**src/rtl/delay_detect8.sv**
```systemverilog
// delay_detect8
//   Measures the 0..3-cycle register delay between a reference byte stream
//   and a delayed copy of it. The result is a 2-bit tap select that can drive
//   the sel input of the matching delay line. Lock and loss of lock are
//   tracked.
//
//   Ports:
//     clk       in   single clock, rising edge
//     rst_n     in   asynchronous active-low reset
//     en        in   compare enable; low freezes SEARCH/LOCKED progress
//     ref_d     in   [WIDTH-1:0] undelayed reference data
//     dly_d     in   [WIDTH-1:0] delayed data under test
//     sel       out  [1:0] detected delay, valid while locked
//     locked    out  high while in LOCKED
//     lock_lost out  one-cycle pulse on LOCKED -> SEARCH
//     busy      out  high in FILL and SEARCH
module delay_detect8 #(
    parameter int WIDTH    = 8,
    parameter int LOCK_CNT = 8,
    parameter int ERR_MAX  = 3
) (
    input  logic             clk,
    input  logic             rst_n,
    input  logic             en,
    input  logic [WIDTH-1:0] ref_d,
    input  logic [WIDTH-1:0] dly_d,
    output logic [1:0]       sel,
    output logic             locked,
    output logic             lock_lost,
    output logic             busy
);

    typedef enum logic [1:0] {
        ST_FILL   = 2'd0,
        ST_SEARCH = 2'd1,
        ST_LOCKED = 2'd2
    } state_t;

    localparam logic [7:0] LOCK_CNT_C = LOCK_CNT[7:0];
    localparam logic [7:0] ERR_MAX_C  = ERR_MAX[7:0];

    // Index of the lowest set bit; the smallest delay wins ties.
    function automatic logic [1:0] lowest_tap(input logic [3:0] m);
        logic [1:0] idx;
        if (m[0]) begin
            idx = 2'd0;
        end else if (m[1]) begin
            idx = 2'd1;
        end else if (m[2]) begin
            idx = 2'd2;
        end else begin
            idx = 2'd3;
        end
        return idx;
    endfunction

    // Saturating 8-bit increment.
    function automatic logic [7:0] sat_inc(input logic [7:0] v);
        logic [7:0] r;
        if (v == 8'hFF) begin
            r = v;
        end else begin
            r = v + 8'd1;
        end
        return r;
    endfunction

    state_t           state_r, state_s;
    logic [WIDTH-1:0] hist1_r, hist2_r, hist3_r;
    logic [1:0]       fill_r, fill_s;
    logic [3:0]       mask_r, mask_s;
    logic [7:0]       good_r, good_s;
    logic [7:0]       err_r, err_s;
    logic [1:0]       sel_r, sel_s;
    logic             locked_r, locked_s;
    logic             lost_r, lost_s;
    logic             busy_r;

    logic [3:0]       match_s;
    logic [3:0]       next_mask_s;
    logic [7:0]       good_inc_s;
    logic [7:0]       err_inc_s;

    assign match_s[0]  = (dly_d == ref_d);
    assign match_s[1]  = (dly_d == hist1_r);
    assign match_s[2]  = (dly_d == hist2_r);
    assign match_s[3]  = (dly_d == hist3_r);
    assign next_mask_s = mask_r & match_s;
    assign good_inc_s  = sat_inc(good_r);
    assign err_inc_s   = sat_inc(err_r);

    // Reference history shift register; runs every clock regardless of en.
    always_ff @(posedge clk or negedge rst_n) begin
        if (!rst_n) begin
            hist1_r <= '0;
            hist2_r <= '0;
            hist3_r <= '0;
        end else begin
            hist1_r <= ref_d;
            hist2_r <= hist1_r;
            hist3_r <= hist2_r;
        end
    end

    // Next-state and next-output decode for the FILL/SEARCH/LOCKED machine.
    always_comb begin
        state_s  = state_r;
        fill_s   = fill_r;
        mask_s   = mask_r;
        good_s   = good_r;
        err_s    = err_r;
        sel_s    = sel_r;
        locked_s = locked_r;
        lost_s   = 1'b0;
        case (state_r)
            ST_FILL: begin
                // Leave FILL on the edge that brings the counter to 3, so
                // all three history registers hold real data.
                fill_s = fill_r + 2'd1;
                if (fill_r == 2'd2) begin
                    state_s = ST_SEARCH;
                end else begin
                    state_s = ST_FILL;
                end
            end
            ST_SEARCH: begin
                if (en) begin
                    if (next_mask_s != 4'b0000) begin
                        mask_s = next_mask_s;
                        good_s = good_inc_s;
                        if (good_inc_s == LOCK_CNT_C) begin
                            sel_s    = lowest_tap(next_mask_s);
                            state_s  = ST_LOCKED;
                            locked_s = 1'b1;
                            err_s    = 8'd0;
                        end else begin
                            state_s = ST_SEARCH;
                        end
                    end else begin
                        // No tap survived: restart the qualification window.
                        mask_s = 4'b1111;
                        good_s = 8'd0;
                    end
                end else begin
                    state_s = ST_SEARCH;
                end
            end
            ST_LOCKED: begin
                if (en) begin
                    if (match_s[sel_r]) begin
                        err_s = 8'd0;
                    end else begin
                        err_s = err_inc_s;
                        if (err_inc_s == ERR_MAX_C) begin
                            state_s  = ST_SEARCH;
                            locked_s = 1'b0;
                            lost_s   = 1'b1;
                            mask_s   = 4'b1111;
                            good_s   = 8'd0;
                        end else begin
                            state_s = ST_LOCKED;
                        end
                    end
                end else begin
                    state_s = ST_LOCKED;
                end
            end
            default: begin
                state_s  = ST_FILL;
                fill_s   = 2'd0;
                mask_s   = 4'b1111;
                good_s   = 8'd0;
                err_s    = 8'd0;
                locked_s = 1'b0;
            end
        endcase
    end

    // State and output registers; busy is registered from the next state.
    always_ff @(posedge clk or negedge rst_n) begin
        if (!rst_n) begin
            state_r  <= ST_FILL;
            fill_r   <= 2'd0;
            mask_r   <= 4'b1111;
            good_r   <= 8'd0;
            err_r    <= 8'd0;
            sel_r    <= 2'd0;
            locked_r <= 1'b0;
            lost_r   <= 1'b0;
            busy_r   <= 1'b1;
        end else begin
            state_r  <= state_s;
            fill_r   <= fill_s;
            mask_r   <= mask_s;
            good_r   <= good_s;
            err_r    <= err_s;
            sel_r    <= sel_s;
            locked_r <= locked_s;
            lost_r   <= lost_s;
            busy_r   <= (state_s != ST_LOCKED);
        end
    end

    assign sel       = sel_r;
    assign locked    = locked_r;
    assign lock_lost = lost_r;
    assign busy      = busy_r;

endmodule

```
**config.mk**
```make
export PLATFORM = asap7
export DESIGN_NAME = delay_detect8
export DESIGN_NICKNAME = d
export VERILOG_FILES = /design/src/rtl/delay_detect8.sv
export SDC_FILE = /design/constraint.sdc
export NUM_CORES = 1
export LEC_CHECK = 0
export ABC_CLOCK_PERIOD_IN_PS = 280
export BUFFER_PORTS_ARGS = -buffer_cell BUFx2_ASAP7_75t_R
export CELL_PAD_IN_SITES_DETAIL_PLACEMENT = 1
export CELL_PAD_IN_SITES_GLOBAL_PLACEMENT = 1
export CORE_MARGIN = 1
export CORE_UTILIZATION = 30
export CORNER = TC
export DETAILED_ROUTE_END_ITERATION = 10
export PLACE_DENSITY_LB_ADDON = 0.1
export REMOVE_ABC_BUFFERS = 1
export SLEW_MARGIN = 10
export SYNTH_ARGS = -nofsm -noshare
export SYNTH_HDL_FRONTEND = slang
export SYNTH_SLANG_ARGS = --single-unit
```
**constraint.sdc**
```tcl
# times in ps, capacitances in fF
create_clock -name clk -period 280 [get_ports clk]
set_input_delay 28 -clock clk [delete_from_list [all_inputs] [get_ports clk]]
set_output_delay 28 -clock clk [all_outputs]
set_load 1 [all_outputs]
```
==> impl_metrics.py <==
metrics = {
    "clocking": {
        "cts.sinks": 53,
        "cts_made_buffers": 5,
        "h-tree-depth": 2,
        "cts_buffer_depth": 2,
        "root_buffer": "BUFx4",
        "clk_pin_slew_worst_paths_ps": 32,
        "cts_tree": "done",
        "clk_latency_ps": 62,
    },
    "floorplanning": {
        "boundaryPins": 24,
        "coreArea_um2": 149,
        "die_area_um2": 205,
        "die_w_um": 14.3,
        "rows": 45,
        "start_util_pct": 30.5,
        "fp.dieH_um": 14.3,
    },
    "min_path": {
        "min_path_type": "input port to register",
    },
    "job": {
        "max-cap-violations": 0,
    },
    "critical_path": {
        "start_kind": "register",
        "slowest_stage": "DFFASRHQNx1",
        "worstSetupPathType": "register to register",
        "path_delay_family": "compound AO/OA/AOI/OAI gates",
        "critPathRequiredTime_ps": 324,
        "crit_buf_inv": 0,
        "worst_setup_path_end_kind": "register",
        "cp_slowest_stage_delay_ps": 67,
        "cp.arrival_ps": 355,
        "critPathMaxFanout": 8,
        "path_cells": "XNOR2x2 -> OR4x1 -> OA33x2 -> AO31x2 -> AO21x1 -> AOI22x1",
    },
    "cells_and_area": {
        "final_core_util_pct": 40.5,
        "design_area_um2": 60.3,
        "multiInputGateArea_um2": 23.4,
        "seqCellArea_um2": 20.1,
        "fillCellCount": 948,
        "syn2layout_area_growth_pct": 32.7,
        "instances_no_fill": 553,
        "drive_gt1_share_pct": 42.1,
        "fin_nets": 481,
        "diodes": 0,
    },
    "logic_synthesis": {
        "syn_area_per_cell_um2": 0.150,
        "yosysSeqAreaShare_pct": 44.2,
        "synth-simple-area-share_pct": 21.3,
        "async_flop_share_pct": 100,
        "netlist.area_leader.share_pct": 44.2,
        "synthFlopType": "DFFASRHQNx1",
        "synthXorXnorAreaFrac_pct": 11.3,
        "netlist_top_cells_count": "DFFASRHQNx1 (53), INVx1 (42), XNOR2x2 (24)",
        "synth_compound_area_share_pct": 17.0,
        "yosys.area.top_type": "DFFASRHQNx1",
        "syn_inst": 303,
        "synth.cell_area_um2": 45.4,
        "synthMostInstantiatedCell": "DFFASRHQNx1",
        "synth.yosys.warnings": 1,
        "synth_comb_area_leader": "simple AND/OR/NAND/NOR gates",
        "synth_fa_ha_area_share_pct": 0.578,
        "synth_seq_cells": 53,
        "synthTopCellsByArea": "DFFASRHQNx1 (44%), XNOR2x2 (8.5%), OR4x1 (4.7%)",
        "ys_types": 35,
    },
    "route": {
        "routed-wl-m4_um": 50,
        "drc": 0,
        "avgViaCountPerCell": 6.22,
        "wl_m3_um": 486,
        "ant_nets": 0,
        "wl_m2_um": 532,
        "drtIter0Drc": 46,
        "firstDrtPassIters": 3,
        "wl_mm": 1.09,
        "wire_per_inst_um": 1.97,
        "vias": 3440,
    },
    "run_status": {
        "status": "finished, violations left",
        "violations": "negative setup slack",
    },
    "global_routing": {
        "grt_pass1_wl_mm": 1.73,
        "top_usage_layer": "M2",
        "grt_overflow": 0,
        "use_m2_pct": 17.3,
        "gr-usage-all-layers_pct": 6.63,
        "m3_usage_pct": 11.9,
        "grt_max_degree": 29,
        "grt_pass1_vias": 3309,
        "grtUsagem4_pct": 1.80,
    },
    "timing": {
        "clock-skew-final_ps": 4.04,
        "period_minus_slack_ps": 311,
        "setup_ws_ps": -30.6,
        "final-hold-violation-count": 0,
        "setup_viol": 26,
        "rsz0062_at_grt": "yes",
        "setup_tns_ps": -625,
        "final.period_utilization_pct": 111,
        "max_freq_mhz": 3220,
        "worstMarginPinSlew_ps": 138,
        "slew_violations": 0,
        "relSlewSlack_pct": 57.0,
    },
    "power": {
        "leakagePower_nw": 52.0,
        "vdd_drop_max_mv": 2.18,
        "p_per_area_nw_per_um2": 6330,
        "power_mw": 0.382,
    },
    "place": {
        "gp_congestion": 0.547,
        "dp_hpwl_um": 832,
        "placed_cells": 518,
        "port_buffers": 23,
        "place_area_um2": 56.8,
    },
}
==> layout make-up <==
type                            count  area share (%)
Clock buffer                        6            1.19
Clock inverter                      2           0.339
Inverter                           42            3.05
Multi-Input combinational cell    201            38.8
Sequential cell                    53            33.3
Tap cell                           90            4.36
Tie cell                           53            3.85
Timing Repair Buffer              106            15.1
==> worst register-to-register path: stages, from the launching register on <==
cell and delay (ps):
DFFASRHQNx1 67, XNOR2x2 38, OR4x1 46, OA33x2 55
AO31x2 38, AO21x1 33, AOI22x1 16
==> state kept, by name (all words and copies together), names as in the netlist <==
register   cells
hist1_r        8
fill_r         2
mask_r         4
good_r         8
err_r          8
hist2_r        8
sel            2
busy           1
state_r        2
hist3_r        8
locked         1
lock_lost      1
==> layer usage <==
metal	vias up	share of wire [%]
M7	-	0
M4	21	4.6
M5	0	2.0
M3	96	45
M6	0	0
M2	2001	49
M1	1322	-
==> layout by cell type, fill, tap and decap left out, types with 10 or more instances in the layout <==
master,n
AO21x1,19
DFFASRHQNx1,53
OR4x1,21
OR2x2,11
AND3x1,10
AOI22x1,12
BUFx2,48
BUFx3,49
TIEHIx1,53
OR3x1,14
INVx1,42
XNOR2x2,24
NAND2x1,12
==> path summary, 6_finish.rpt <==
| check | from | to | slack [ps] | depth (start not counted) |
|---|---|---|---|---|
| max | hist2_r[0] | err_r[6] | -31 | 6 |
| min | en | lock_lost | 7 | 3 |
| max reg2reg | hist2_r[0] | err_r[6] | -31 | 6 |
| min reg2reg | hist2_r[5] | hist3_r[5] | 52 | 1 |
| max in group asynchronous | rst_n | hist2_r[4] | 176 | 4 |
| min in group asynchronous | rst_n | hist1_r[7] | 14 | 3 |
==> what timing repair did <==
action	CTS	global route
gates resized for setup	5	2
pin swaps	19	12
setup buffers	0	1
gates cloned	1	0
hold buffers	23	2
setup endpoints to repair	26	27
hold endpoints to repair	30	3
==> logic make-up after synthesis <==
kind of cell             count (synthesis)
adder cells (fa/ha/maj)                  2
flip-flops                              53
buffers and inverters                   49
XOR/XNOR                                32
other                                    1
AO/OA/AOI/OAI                           65
AND/OR/NAND/NOR                        101
==> per-stage QoR <==
step                setup WS [ps]  hold WS, ps
finish                      -30.6         6.80
global route                -39.8         5.28
global placement            -28.3         35.8
CTS                         -29.4        0.544
detailed placement          -31.2         36.0
floorplan                   -48.6         1.33
==> where the power goes <==
group	switching, mW	total [mW]	internal [mW]
clock	0.0799	0.132	0.0523
combinational	0.0351	0.0733	0.0382
sequential	0.00460	0.176	0.172
(Power assumes the default switching activity.)
